==> src/rtl/prescale_arbiter.sv <==
// prescale_arbiter: round-robin arbiter that lends the shared I2C clock
// prescaler to one of two requesters for a counted number of output periods.
// Optional watchdog abort is compiled in with `define PRESCALE_ARB_TIMEOUT_EN.
module prescale_arbiter #(
  parameter int unsigned LEN_W = 8
) (
  input  logic             clk,
  input  logic             rst,
  input  logic             req0,
  input  logic             req1,
  input  logic [3:0]       sel0,
  input  logic [3:0]       sel1,
  input  logic [LEN_W-1:0] len0,
  input  logic [LEN_W-1:0] len1,
  input  logic             pre_out,
  output logic             pre_en,
  output logic [3:0]       pre_sel,
  output logic             gnt0,
  output logic             gnt1,
  output logic             owner,
  output logic             busy,
  output logic             done,
  output logic             err
);

  typedef enum logic [2:0] {
    IDLE  = 3'd0,
    LOAD1 = 3'd1,
    LOAD2 = 3'd2,
    RUN   = 3'd3,
    DONE  = 3'd4
  } state_t;

  state_t           state, state_d;
  logic             ptr, ptr_d;
  logic [LEN_W-1:0] len_q, len_d;
  logic [LEN_W-1:0] cnt, cnt_d, cnt_inc;
  logic             pre_q, pre_q_d;
  logic             pre_en_d, gnt0_d, gnt1_d, owner_d, busy_d, done_d, err_d;
  logic [3:0]       pre_sel_d;
  logic             owner_req;
  logic             fall;
  logic             wd_expired;

  assign owner_req = owner ? req1 : req0;
  assign fall      = pre_q & ~pre_out;
  assign cnt_inc   = (fall && (cnt != '1)) ? cnt + LEN_W'(1) : cnt;

`ifdef PRESCALE_ARB_TIMEOUT_EN
  localparam int unsigned WD_W = 6;
  logic [WD_W-1:0] wd;

  // Watchdog: RUN cycles since the last prescaler falling edge.
  always_ff @(posedge clk) begin
    if (rst || (state != RUN) || fall) begin
      wd <= '0;
    end else begin
      wd <= wd + WD_W'(1);
    end
  end

  assign wd_expired = (state == RUN) && !fall && (wd == '1);
`else
  assign wd_expired = 1'b0;
`endif

  // Next-state and next-output decode.
  always_comb begin
    state_d   = state;
    ptr_d     = ptr;
    len_d     = len_q;
    cnt_d     = '0;
    pre_q_d   = 1'b0;
    pre_sel_d = pre_sel;
    owner_d   = owner;
    gnt0_d    = gnt0;
    gnt1_d    = gnt1;
    done_d    = 1'b0;
    err_d     = 1'b0;

    case (state)
      IDLE: begin
        if (req0 || req1) begin
          owner_d   = (req0 && req1) ? ptr : req1;
          pre_sel_d = owner_d ? sel1 : sel0;
          len_d     = owner_d ? len1 : len0;
          if (len_d == '0) begin
            len_d = LEN_W'(1);
          end
          gnt0_d  = ~owner_d;
          gnt1_d  = owner_d;
          state_d = LOAD1;
        end
      end
      LOAD1: state_d = LOAD2;
      LOAD2: state_d = RUN;
      RUN: begin
        pre_q_d = pre_out;
        cnt_d   = cnt_inc;
        if (cnt_inc == len_q) begin
          state_d = DONE;
          done_d  = 1'b1;
          ptr_d   = ~owner;
        end else if (wd_expired) begin
          state_d = IDLE;
          err_d   = 1'b1;
          ptr_d   = ~owner;
        end
      end
      DONE:    state_d = IDLE;
      default: state_d = IDLE;
    endcase

    // Owner withdrawing its request cancels the burst silently.
    if (((state == LOAD1) || (state == LOAD2) || (state == RUN)) && !owner_req) begin
      state_d = IDLE;
      done_d  = 1'b0;
      err_d   = 1'b0;
      ptr_d   = ~owner;
      pre_q_d = 1'b0;
      cnt_d   = '0;
    end

    busy_d   = (state_d == LOAD1) || (state_d == LOAD2) || (state_d == RUN);
    pre_en_d = (state_d == RUN);
    if (!busy_d) begin
      gnt0_d = 1'b0;
      gnt1_d = 1'b0;
    end
  end

  // State, working registers and registered outputs.
  always_ff @(posedge clk) begin
    if (rst) begin
      state   <= IDLE;
      ptr     <= 1'b0;
      len_q   <= '0;
      cnt     <= '0;
      pre_q   <= 1'b0;
      pre_en  <= 1'b0;
      pre_sel <= '0;
      gnt0    <= 1'b0;
      gnt1    <= 1'b0;
      owner   <= 1'b0;
      busy    <= 1'b0;
      done    <= 1'b0;
      err     <= 1'b0;
    end else begin
      state   <= state_d;
      ptr     <= ptr_d;
      len_q   <= len_d;
      cnt     <= cnt_d;
      pre_q   <= pre_q_d;
      pre_en  <= pre_en_d;
      pre_sel <= pre_sel_d;
      gnt0    <= gnt0_d;
      gnt1    <= gnt1_d;
      owner   <= owner_d;
      busy    <= busy_d;
      done    <= done_d;
      err     <= err_d;
    end
  end

endmodule

==> config.mk <==
export PLATFORM = ihp-sg13g2
export DESIGN_NAME = prescale_arbiter
export DESIGN_NICKNAME = d
export VERILOG_FILES = /design/src/rtl/prescale_arbiter.sv
export SDC_FILE = /design/constraint.sdc
export NUM_CORES = 1
export LEC_CHECK = 0
export ABC_AREA = 1
export BUFFER_PORTS_ARGS = -buffer_cell sg13g2_buf_2
export CORE_ASPECT_RATIO = 1.1
export CORE_MARGIN = 22
export CORE_UTILIZATION = 40
export CTS_CLUSTER_DIAMETER = 200
export DETAILED_ROUTE_END_ITERATION = 6
export PLACE_DENSITY = 0.65
export SLEW_MARGIN = 30
export SYNTH_ARGS = -nofsm -noshare
export SYNTH_HDL_FRONTEND = slang
export SYNTH_SLANG_ARGS = --single-unit
==> constraint.sdc <==
create_clock -name clk -period 2.35 [get_ports clk]
set_clock_uncertainty 0.2 [all_clocks]
set_input_delay 0.3525 -clock clk [delete_from_list [all_inputs] [get_ports clk]]
set_output_delay 0.3525 -clock clk [all_outputs]
set_load 0.03 [all_outputs]
# [Word-level counts from Yosys, hierarchy flattened]
# Cells that the tools add are included.
[totals] latchBits=0 output_inout_bits=11 ram_bits=0 mem_bits_ro=0 ff_bits=31 input_bits=29 memories=0 wordCells=58
[classes] n_mux=14 div_mod_pow=0 mul=0 n_shift=0 magnitude_cmp=0 eq_ne=8 addsub=1 reduce_logical=17 bitwise_logic=6
[op_table] cell="8-bit two-way mux" count=3
[op_table] cell="3-bit by 2-bit == test with 1-bit output (second input constant)" count=4
[op_table] cell="3-bit case mux with 4 select lines" count=1
[op_table] cell="3-bit two-way mux" count=3
[op_table] cell="8-bit by 1-bit adder with 8-bit output (second input constant)" count=1
[op_table] cell="8-bit == test" count=1
[op_table] cell="8-bit zero test" count=1
[op_table] cell="8-bit inequality test (second input constant)" count=1
[op_table] cell="3-bit by 1-bit == test with 1-bit output (second input constant)" count=2
[op_table] cell="1-bit two-way mux" count=6
[op_table] cell="1-bit logical OR" count=5
[op_table] cell="1-bit inverter" count=5
[op_table] cell="4-bit two-way mux" count=1
[op_table] cell="2-bit AND reduction" count=2
[op_table] cell="2-bit nonzero test" count=2
[op_table] cell="1-bit logical AND" count=3
[op_table] cell="3-bit zero test" count=1
[op_table] cell="3-bit OR reduction" count=1
[op_table] cell="2-bit OR reduction" count=1
[op_table] cell="1-bit AND" count=1
[op_table] cell="1-bit zero test" count=1

# [Logic depth before layout (Yosys ltp)]
# Gate-level depths: netlist (run 1).
[logic_depth] depth_word=13 mapped_depth=16 ltp_nobuf=16

# [Worst setup path after synthesis (run 1)]
# Ideal clock, no wire load.
[synth_path] path_kind="input to register" startpoint="input port pre_out" endpoint="register gnt0" setup_ps=130 t_arrival_ps=1374 required_time_ps=2020 path_stages=12 slack_ps=646 n_path_buf=0 cell_sequence="nor2b_2 > nand3_1 > nor2b_2 > nand3_1 > nand2_2 > nand2b_2 > nand2_2 > nand2_2 > nor2_2 > nand2_2 > o21ai_1 > a21oi_1"
[synth_between] elab_chain_cells=13 word_cells_on_any_way=15 classes_between="eq/ne: 4; mux: 4; bitwise: 3; reduce/logical: 4"
[synth_lines] item="from (decl)" line="15" rtl="input logic pre_out,"
[synth_lines] item="1-bit inverter (*)" line="46" rtl="assign fall = pre_q & ~pre_out;"
[synth_lines] item="1-bit AND (*)" line="46"
[synth_lines] item="1-bit logical AND (*)" line="47" rtl="assign cnt_inc = (fall && (cnt != '1)) ? cnt + LEN_W'(1) : cnt;"
[synth_lines] item="8-bit two-way mux (*)" line="47"
[synth_lines] item="8-bit == test (*)" line="100" rtl="if (cnt_inc == len_q) begin"
[synth_lines] item="3-bit two-way mux (*)" line="100"
[synth_lines] item="3-bit case mux with 4 select lines (*)" line="81" rtl="case (state)"
[synth_lines] item="3-bit two-way mux (*)" line="115" rtl="if (((state == LOAD1) || (state == LOAD2) || (state == RUN)) && !owner_req) begin"
[synth_lines] item="3-bit by 1-bit == test with 1-bit output / 3-bit by 2-bit == test with 1-bit output (equally long branches)" line="124" rtl="busy_d = (state_d == LOAD1) || (state_d == LOAD2) || (state_d == RUN);"
[synth_lines] item="1-bit logical OR" line="124"
[synth_lines] item="1-bit logical OR (*)" line="124"
[synth_lines] item="1-bit inverter (no source line) (*)"
[synth_lines] item="2-bit OR reduction (no source line) (*)"
[synth_lines] item="to (signal assigned)" line="156" rtl="gnt0 <= gnt0_d;"
[synth_lines] item="to (decl)" line="18" rtl="output logic gnt0,"
# Every way passes the cells marked *; elsewhere a longest branch is shown, timed or not.
# A chain may end at the register's enable or synchronous reset.

# [Worst setup path after layout (run 1)]
[layout_path] startpoint="register cnt[2]" endpoint="register gnt1"
[layout_between] elab_chain_cells=12 word_cells_on_any_way=15 classes_between="add/sub: 1; eq/ne: 5; mux: 4; bitwise: 1; reduce/logical: 4"
[layout_lines] item="from (decl)" line="37" rtl="logic [LEN_W-1:0] cnt, cnt_d, cnt_inc;"
[layout_lines] item="from (signal assigned)" line="152" rtl="cnt <= cnt_d;"
[layout_lines] item="parallel branches: the longest is 2 deep, another holds 8-bit by 1-bit adder with 8-bit output"
[layout_lines] item="8-bit two-way mux (*)" line="47"
[layout_lines] item="8-bit == test (*)" line="100"
[layout_lines] item="3-bit two-way mux (*)" line="100"
[layout_lines] item="3-bit case mux with 4 select lines (*)" line="81"
[layout_lines] item="3-bit two-way mux (*)" line="115"
[layout_lines] item="3-bit by 1-bit == test with 1-bit output / 3-bit by 2-bit == test with 1-bit output (equally long branches)" line="124"
[layout_lines] item="1-bit logical OR" line="124"
[layout_lines] item="1-bit logical OR (*)" line="124"
[layout_lines] item="1-bit inverter (no source line) (*)"
[layout_lines] item="2-bit OR reduction (no source line) (*)"
[layout_lines] item="to (signal assigned)" line="157" rtl="gnt1 <= gnt1_d;"
[layout_lines] item="to (decl)" line="19" rtl="output logic gnt1,"
# Mark *: on every way between the ends.

==> flow_metrics.py, run 1 <==
metrics = {
    "run_status": {
        "status": "finished, final reports clean",
    },
    "timing": {
        "fmax_ghz": 0.539,
        "drv_slew": 0,
        "final_hold_viol_count": 0,
        "tns_ns": 0,
        "grt_setup_unrepaired": "no",
        "setup_viol": 0,
        "period_share_pct": 78.9,
        "fin_crit_ns": 1.86,
        "slew_headroom_pct": 85.1,
        "worst_pin_slew_ns": 0.373,
        "drv_fanout": 0,
    },
    "pwr": {
        "p_clk_share_pct": 22.6,
        "combPwrFrac_pct": 11.8,
        "p_leak_nw": 248,
        "intPower_uw": 954,
        "p_per_area_nw_per_um2": 312,
        "netSwitchingPower_uw": 224,
        "seqPwrFrac_pct": 65.7,
        "switching_share_pct": 19.0,
        "vdd_drop_max_mv": 7.23,
        "p_total_mw": 1.18,
    },
    "hold_path": {
        "hold_class": "input pin to flop",
        "hold_start": "rst",
        "whs_path_depth": 2,
    },
    "route": {
        "drt-initial-drc-count": 47,
        "vias": 1467,
        "dr.pass1.iters": 4,
        "ant_nets": 0,
        "wl_per_cell_um": 19.1,
        "route.detailed.drc": 0,
        "routed_wirelength_mm": 5.57,
        "avgViaCountPerCell": 5.04,
    },
    "cts": {
        "cts_buffer_depth": 2,
        "hold_buffers": 0,
        "worstSkewPairLatency_ns": 0.22,
        "clock_tree.root_cell": "buf_4",
        "clk_pin_slew_ns": 0.04,
        "cts_buffers": 9,
        "post_cts_resized": 0,
        "h-tree-depth": 3,
        "cts_setup_buffers": 0,
        "cts_tree": "done",
        "clock-sinks": 31,
    },
    "worst_setup_path": {
        "crit_type": "flop to flop",
        "worstReg2RegStart": "cnt[2]",
        "start_kind": "flop",
        "startpoint": "cnt[2]",
        "crit_end": "gnt1",
        "ff2ff_path_depth": 12,
        "cp_max_fo": 5,
        "cp.required_ns": 2.24,
        "r2r_setup_slack_ns": 0.49,
        "crit_arrival_ns": 1.75,
        "critPathCaptureType": "flop",
        "r2r-end": "gnt1",
    },
    "floorplanning": {
        "io_pins": 40,
        "die_h_um": 136,
        "core_area_um2": 7530,
        "tap_cells": 0,
        "dieWidth_um": 127,
        "die_area_um2": 17300,
        "initial_core_util_pct": 40.6,
        "rows": 24,
    },
    "flow_run": {
        "maxCapViolCount": 0,
    },
    "yosys": {
        "ys_seq_area_share_pct": 49.6,
        "ys_types": 26,
        "syn_area_um2": 3060,
        "synth-seq-cells": 31,
        "ys_warn_count": 1,
        "syn_area_per_cell_um2": 14.6,
        "syn_inst": 210,
    },
    "final_layout": {
        "num_antenna_cells": 0,
        "nFillCells": 458,
        "nets": 321,
        "regArea_um2": 1520,
        "areaGrowthSynthToFinish_pct": 23.5,
        "multi_input_area_um2": 1360,
        "drive_above_1_share_pct": 21.0,
    },
    "grt": {
        "overflow": 0,
        "grt_first_pass_wirelength_mm": 8.88,
        "antenna_found_initial": 0,
        "grt_pass1_vias": 1525,
        "groute.usage.overall_pct": 4.82,
        "grt_max_degree": 9,
    },
    "placement": {
        "gp_congestion": 0.548,
        "dp_hpwl_mm": 4.43,
        "io_buffers": 38,
    },
}
==> power groups by stage <==
stage          Sequential [mW]  Clock (mW)  Combinational (mW)
5_1_grt                  0.777       0.297               0.156
4_1_cts                  0.775       0.277               0.139
3_5_place_dp             0.783           0               0.138
2_1_floorplan            0.791           0              0.0784
6_report                 0.774       0.266               0.139
3_3_place_gp             0.783           0               0.137
==> worst min-delay path by stage <==
stage / to / slack [ns]
after floorplan: cnt[7] / 0.09
after global placement: cnt[7] / 0.11
after detailed placement: gnt1 / 0.10
after CTS: owner / 0.06
after global routing: owner / 0.06
final: owner / 0.06
==> sequential cells by signal (all words and copies together) (netlist names), 3 cells and up <==
| register | count |
|---|---|
| len_q | 8 |
| pre_sel | 4 |
| cnt | 8 |
| state | 3 |
==> Yosys cell counts <==
master / count / area share (%)
and3_1: 2 / 0.83
nand2b_1: 10 / 3.0
inv_8: 1 / 0.59
nand2_2: 7 / 2.5
inv_1: 19 / 3.4
xnor2_1: 3 / 1.4
nor2b_1: 6 / 1.8
nand2_1: 34 / 8.1
tiehi: 1 / 0.24
nand4_1: 1 / 0.36
nor3_1: 1 / 0.30
nand3_1: 14 / 4.1
a21oi_1: 24 / 7.1
and2_1: 1 / 0.30
nor4_1: 1 / 0.36
tielo: 1 / 0.24
dfrbpq_1: 31 / 50
o21ai_1: 23 / 6.8
and4_1: 1 / 0.47
nor2_2: 2 / 0.71
nor2_1: 13 / 3.1
nand2b_2: 2 / 0.95
buf_1: 7 / 1.7
a22oi_1: 1 / 0.35
xor2_1: 2 / 0.95
nor2b_2: 2 / 0.83
==> through the flow <==
stage	cells	utilization, %	hold slack, ns	cell area [um^2]	setup slack (ns)
detailed placement	281	48.4	0.105	3650	0.397
global route	291	50.2	0.0629	3780	0.282
CTS	291	50.2	0.0568	3780	0.493
global placement	281	48.4	0.109	3650	0.433
floorplan	240	-	0.0889	3280	0.646
finish	291	50.2	0.0648	3780	0.495
==> cells by family (layout without fill, tap and decap cells) <==
| kind of cell | Yosys count | count (layout) | synth area share, % |
|---|---|---|---|
| AO/OA/AOI/OAI | 48 | 48 | 14.3 |
| XOR/XNOR | 5 | 5 | 2.37 |
| buffers and inverters | 27 | 78 | 5.63 |
| flip-flops | 31 | 31 | 49.6 |
| other | 2 | 32 | 0.474 |
| AND/OR/NAND/NOR | 97 | 97 | 27.6 |
==> per-layer routing <==
metal   up-vias  track usage [%]  wire length, um
Metal2      611             11.6             2850
Metal5        -                0                0
Metal3       20             7.94             2580
Metal4        0            0.196              134
Metal1      836                -                -
==> critical path, cell delays in order (launching register included) <==
cell      delay [ns]
dfrbpq_1        0.22
nand2_2         0.08
nor2_2          0.11
nand3_1         0.16
nand3_1         0.11
xor2_1          0.17
xnor2_1         0.09
nor2_1          0.09
nand2_1         0.07
nor2_2          0.08
nand2_2         0.08
o21ai_1         0.18
a21oi_1         0.09
==> layout by cell type, fill, tap and decap left out <==
master,count
inv_1,20
tiehi,31
nand2_2,7
nand4_1,1
nand3_1,14
nor2b_2,2
o21ai_1,23
nand2b_2,2
buf_2,38
dfrbpq_1,31
nand2_1,34
xor2_1,2
inv_8,1
nand2b_1,10
nor2_2,2
a22oi_1,1
tielo,1
nor3_1,1
a21oi_1,24
and3_1,2
nor2_1,13
and4_1,1
nor4_1,1
nor2b_1,6
buf_1,10
buf_4,9
and2_1,1
xnor2_1,3
==> cell type report <==
type	count	area share, %
inverter	20	3.21
timing repair buffer	48	11.0
multi-input combinational	150	35.8
sequential	31	40.2
tie	32	6.14
clock inverter	1	0.144
clock buffer	9	3.45
(Power assumes the default switching activity.)
==> run 2: changes to the inputs <==
- PLACE_DENSITY: 0.65 -> 0.68
- clock period: 2.35 -> 1.5 ns (I/O delays scaled with it)
==> flow_metrics.py, run 2 (synthesis results as in run 1) <==
metrics = {
    "placement": {
        "dp_cells": 314,
        "io_buffers": 38,
        "dp_hpwl_mm": 4.78,
        "gp_congestion": 0.549,
    },
    "worst_setup_path": {
        "critPathCaptureType": "flop",
        "crit_arrival_ns": 1.70,
        "cp.required_ns": 1.40,
        "cp_max_fo": 7,
        "crit_type": "flop to flop",
        "start_kind": "flop",
    },
    "flow_run": {
        "maxCapViolCount": 0,
    },
    "timing": {
        "slew_headroom_pct": 92.5,
        "fin_ws_ns": -0.305,
        "drv_slew": 0,
        "grt_setup_unrepaired": "yes",
        "fin_crit_ns": 1.81,
        "worst_pin_slew_ns": 0.187,
        "drv_fanout": 0,
        "period_share_pct": 120,
        "final_hold_viol_count": 0,
        "setup_viol": 9,
        "fmax_ghz": 0.554,
    },
    "grt": {
        "groute.usage.overall_pct": 5.25,
        "grt_use_metal2_pct": 13.3,
        "grt_first_pass_wirelength_mm": 9.58,
        "metal4_usage_pct": 0,
        "antenna_found_initial": 0,
        "grt_max_degree": 9,
        "overflow": 0,
        "grt_pass1_vias": 1661,
        "grt_most_used_layer": "Metal2",
        "use_metal3_pct": 8.36,
    },
    "cts": {
        "cts_buffers": 9,
        "clock-sinks": 31,
        "worstSkewPairLatency_ns": 0.22,
        "h-tree-depth": 3,
        "clk_pin_slew_ns": 0.04,
        "cts_tree": "done",
        "cts_buffer_depth": 2,
        "clock_tree.root_cell": "buf_4",
    },
    "route": {
        "wl_metal2_mm": 3.40,
        "dr.pass1.iters": 4,
        "routed_wirelength_mm": 6.01,
        "wl_per_cell_um": 17.5,
        "drt-initial-drc-count": 55,
        "dr_wl_metal3_mm": 2.57,
        "avgViaCountPerCell": 4.81,
        "route.detailed.drc": 0,
        "ant_nets": 0,
        "vias": 1654,
        "wl_metal4_um": 50,
    },
    "pwr": {
        "p_leak_nw": 222,
        "vdd_drop_max_mv": 7.48,
        "p_total_mw": 1.93,
        "p_per_area_nw_per_um2": 447,
    },
    "run_status": {
        "status": "complete, but fails checks",
        "violations": "setup timing",
    },
    "floorplanning": {
        "die_area_um2": 17300,
        "tap_cells": 0,
        "initial_core_util_pct": 40.6,
        "die_h_um": 136,
        "io_pins": 40,
        "rows": 24,
        "dieWidth_um": 127,
        "core_area_um2": 7530,
    },
    "hold_path": {
        "hold_class": "input pin to flop",
    },
    "final_layout": {
        "num_antenna_cells": 0,
        "top_regs": "cnt: 8 flops, len_q: 8 flops, pre_sel: 4 flops",
        "nets": 368,
        "final_cell_mix": "buf_1 (50), buf_2 (41), tiehi (31), nand2_1 (28), dfrbpq_1 (25)",
        "areaGrowthSynthToFinish_pct": 40.8,
        "fin_cells": 344,
        "drive_above_1_share_pct": 22.7,
        "final_common_cell": "buf_1",
        "nFillCells": 436,
    },
}
run 2: cell types whose count changed in the layout (fill, tap and decap cells not counted):
| cell | delta |
|---|---|
| buf_1 | +40 |
| buf_2 | +3 |
| buf_8 | +2 |
| dfrbpq_1 | -6 |
| dfrbpq_2 | +6 |
| dlygate4sd3_1 | +8 |
| nand2_1 | -6 |
| nand2_2 | +6 |
run 2: path summary, 6_finish.rpt:
check | slack (ns) | start | depth (start not counted) | to
max | -0.31 | cnt[0] | 16 | gnt1
min | 0.02 | sel1[0] | 3 | pre_sel[0]
max reg2reg | -0.31 | cnt[0] | 16 | gnt1
min reg2reg | 0.13 | gnt1 | 2 | gnt1
run 2: per-layer routing:
layer / up-vias / part of all wire (%)
Metal1: 942 / -
Metal2: 700 / 56
Metal3: 12 / 43
Metal4: 0 / 0.83
Metal5: - / 0
run 2: layout make-up:
type	instances	area (um^2)	area share [%]
sequential	31	1530	35.5
multi-input combinational	150	1380	32.0
timing repair buffer	95	869	20.2
tie	32	232	5.39
clock buffer	15	174	4.04
inverter	20	122	2.82
clock inverter	1	5.44	0.126
run 2: critical path: stages, from the launching register on:
cell,delay (ns)
dfrbpq_2,0.19
nand2_2,0.05
nor2b_1,0.08
nand3_1,0.15
nand3_1,0.11
nor2b_2,0.10
buf_2,0.10
nand2b_2,0.04
nand2_2,0.05
nand2_1,0.05
nand2_1,0.05
nand2_1,0.05
nand2_2,0.05
nor2_2,0.07
nand2_2,0.06
o21ai_1,0.18
a21oi_1,0.10
run 2: what timing repair did:
item                                    CTS  global route
endpoints found under the setup margin    9            10
setup buffers                             6             1
gates cloned                              0             0
pin swaps                                 8             8
hold endpoints to repair                  6             2
gates resized for setup                   5             7
hold buffers                              6             2
run 2: per-stage QoR:
step	hold WS [ns]	TNS, ns	worst slack, ns	utilization [%]	cell area, um^2
floorplan	0.0777	-0.405	-0.109	-	3280
global placement	0.111	-1.64	-0.237	52.1	3920
detailed placement	0.117	-2.00	-0.281	52.1	3920
CTS	0.00349	-1.57	-0.230	56.4	4250
global route	0.00647	-3.70	-0.480	57.2	4310
finish	0.0185	-2.20	-0.305	57.2	4310
run 2: power breakdown:
| part | internal, mW | total [mW] | switching (mW) |
|---|---|---|---|
| clock network | 0.266 | 0.471 | 0.205 |
| registers | 1.19 | 1.21 | 0.0239 |
| logic | 0.107 | 0.244 | 0.137 |
| total | 1.56 | 1.93 | 0.366 |
==> run 3: changes to the inputs <==
- GPL_TIMING_DRIVEN: unset -> 0
==> flow_metrics.py, run 3 (synthesis results as in run 1) <==
metrics = {
    "route": {
        "avgViaCountPerCell": 5.05,
        "drt-initial-drc-count": 70,
        "vias": 1682,
        "wl_metal4_um": 234,
        "wl_per_cell_um": 18.9,
        "routed_wirelength_mm": 6.30,
        "wl_metal2_mm": 3.43,
        "route.detailed.drc": 0,
        "dr_wl_metal3_mm": 2.64,
        "dr.pass1.iters": 4,
        "ant_nets": 0,
    },
    "timing": {
        "tns_ns": -2.00,
        "fmax_ghz": 0.559,
        "fin_crit_ns": 1.79,
        "setup_viol": 10,
        "fin_ws_ns": -0.290,
        "drv_fanout": 0,
        "period_share_pct": 119,
        "worst_pin_slew_ns": 0.342,
        "slew_headroom_pct": 86.4,
        "drv_slew": 0,
        "final_hold_viol_count": 0,
        "grt_setup_unrepaired": "yes",
    },
    "placement": {
        "gp_congestion": 0.552,
        "dp_cells": 285,
        "dp_hpwl_mm": 4.70,
        "io_buffers": 38,
    },
    "flow_run": {
        "maxCapViolCount": 0,
    },
    "worst_setup_path": {
        "path_delay_family": "buffers and inverters",
        "slowest_delay_ns": 0.19,
        "slowest_stage": "dfrbpq_2",
        "critical_path.cell_chain": "nand2_2 > nor2_2 > nand3_1 > nand3_1 > xor2_1 > buf_1 > buf_1 > buf_1 > buf_1 > buf_1 > buf_1 > buf_2 > buf_1 > buf_1 > buf_1 > buf_1 > nor2_1",
        "r2r-end": "cnt[1]",
        "crit_arrival_ns": 1.69,
        "path_buf_inv": 11,
        "crit_type": "flop to flop",
        "cp.required_ns": 1.40,
        "worstReg2RegStart": "cnt[2]",
        "ff2ff_path_depth": 17,
        "cp_max_fo": 3,
        "r2r_setup_slack_ns": -0.29,
        "path_common_cell": "buf_1",
        "critPathCaptureType": "flop",
        "start_kind": "flop",
    },
    "pwr": {
        "p_leak_nw": 226,
        "vdd_drop_max_mv": 4.81,
        "p_per_area_nw_per_um2": 460,
    },
    "cts": {
        "cts_buffers": 9,
        "clk_pin_slew_ns": 0.04,
        "h-tree-depth": 3,
        "clock-sinks": 31,
        "worstSkewPairLatency_ns": 0.22,
        "cts_buffer_depth": 2,
        "cts_tree": "done",
        "clock_tree.root_cell": "buf_4",
    },
    "floorplanning": {
        "dieWidth_um": 127,
        "core_area_um2": 7530,
        "rows": 24,
        "tap_cells": 0,
        "initial_core_util_pct": 40.6,
        "die_h_um": 136,
        "io_pins": 40,
        "die_area_um2": 17300,
    },
    "final_layout": {
        "num_antenna_cells": 0,
        "top_regs": "cnt: 8 flops, len_q: 8 flops, pre_sel: 4 flops",
        "final_common_cell": "buf_2",
        "areaGrowthSynthToFinish_pct": 37.8,
        "nets": 357,
        "fin_cells": 333,
        "nFillCells": 442,
        "final_cell_mix": "buf_2 (43), buf_1 (39), tiehi (31), nand2_1 (30), dfrbpq_1 (24)",
        "drive_above_1_share_pct": 25.2,
    },
    "grt": {
        "grt_first_pass_wirelength_mm": 9.63,
        "antenna_found_initial": 0,
        "overflow": 0,
        "groute.usage.overall_pct": 5.25,
        "grt_pass1_vias": 1621,
        "grt_max_degree": 9,
    },
    "hold_path": {
        "whs_path_depth": 3,
        "hold_start": "sel1[2]",
        "worstHoldEndpoint": "pre_sel[2]",
        "hold_class": "input pin to flop",
    },
    "run_status": {
        "violations": "setup timing",
        "status": "complete, but fails checks",
    },
}
run 3: worst min-delay path, cell delays in order:
cell and delay [ns]:
buf_2 0.06, a21oi_1 0.06, a21oi_1 0.06
run 3: cell type report:
| type | count | area [um^2] | area share, % |
|---|---|---|---|
| Timing Repair Buffer | 77 | 704 | 16.7 |
| Inverter | 20 | 122 | 2.88 |
| Tie cell | 32 | 232 | 5.51 |
| Sequential cell | 31 | 1530 | 36.3 |
| Clock inverter | 1 | 5.44 | 0.129 |
| Multi-Input combinational cell | 150 | 1400 | 33.1 |
| Buffer | 7 | 52.6 | 1.25 |
| Clock buffer | 15 | 174 | 4.13 |
run 3: per-layer routing:
layer / GRT usage, % / up-vias / share of wire (%)
Metal3: 7.82 / 46 / 42
Metal5: 0 / - / 0
Metal1: - / 918 / -
Metal2: 14.0 / 718 / 54
Metal4: 0 / 0 / 3.7
run 3: timing repair:
| item | in CTS | in global routing |
|---|---|---|
| gates resized for setup | 15 | 8 |
| hold endpoints to repair | 6 | 0 |
| setup buffers | 22 | 5 |
| setup endpoints to repair | 17 | 23 |
| pin swaps | 8 | 8 |
| hold buffers | 6 | 0 |
run 3: metrics by stage:
step	hold WS, ns	setup slack, ns	instance area [um^2]	total power, mW	utilization [%]
6_report	0.0118	-0.290	4220	1.94	56.0
5_1_grt	0.00373	-0.401	4220	2.01	56.0
4_1_cts	0.000665	-0.244	4160	1.94	55.2
3_5_place_dp	0.108	-0.400	3680	1.45	48.8
3_3_place_gp	0.0984	-0.376	3630	1.44	48.2
2_1_floorplan	0.0777	-0.109	3280	1.36	-
run 3: worst max-delay path by stage:
| stage | startpoint | end | cells after the start |
|---|---|---|---|
| 2_1_floorplan | cnt[2] | gnt0 | 12 |
| 3_3_place_gp | pre_out | gnt0 | 13 |
| 3_5_place_dp | pre_out | gnt1 | 13 |
| 4_1_cts | pre_q | gnt0 | 13 |
| 5_1_grt | cnt[2] | cnt[1] | 17 |
| 6_report | cnt[2] | cnt[1] | 17 |
run 3: where the power goes:
group          switching [mW]  internal (mW)
Combinational           0.144          0.107
Sequential             0.0253           1.19
Clock                   0.208          0.266
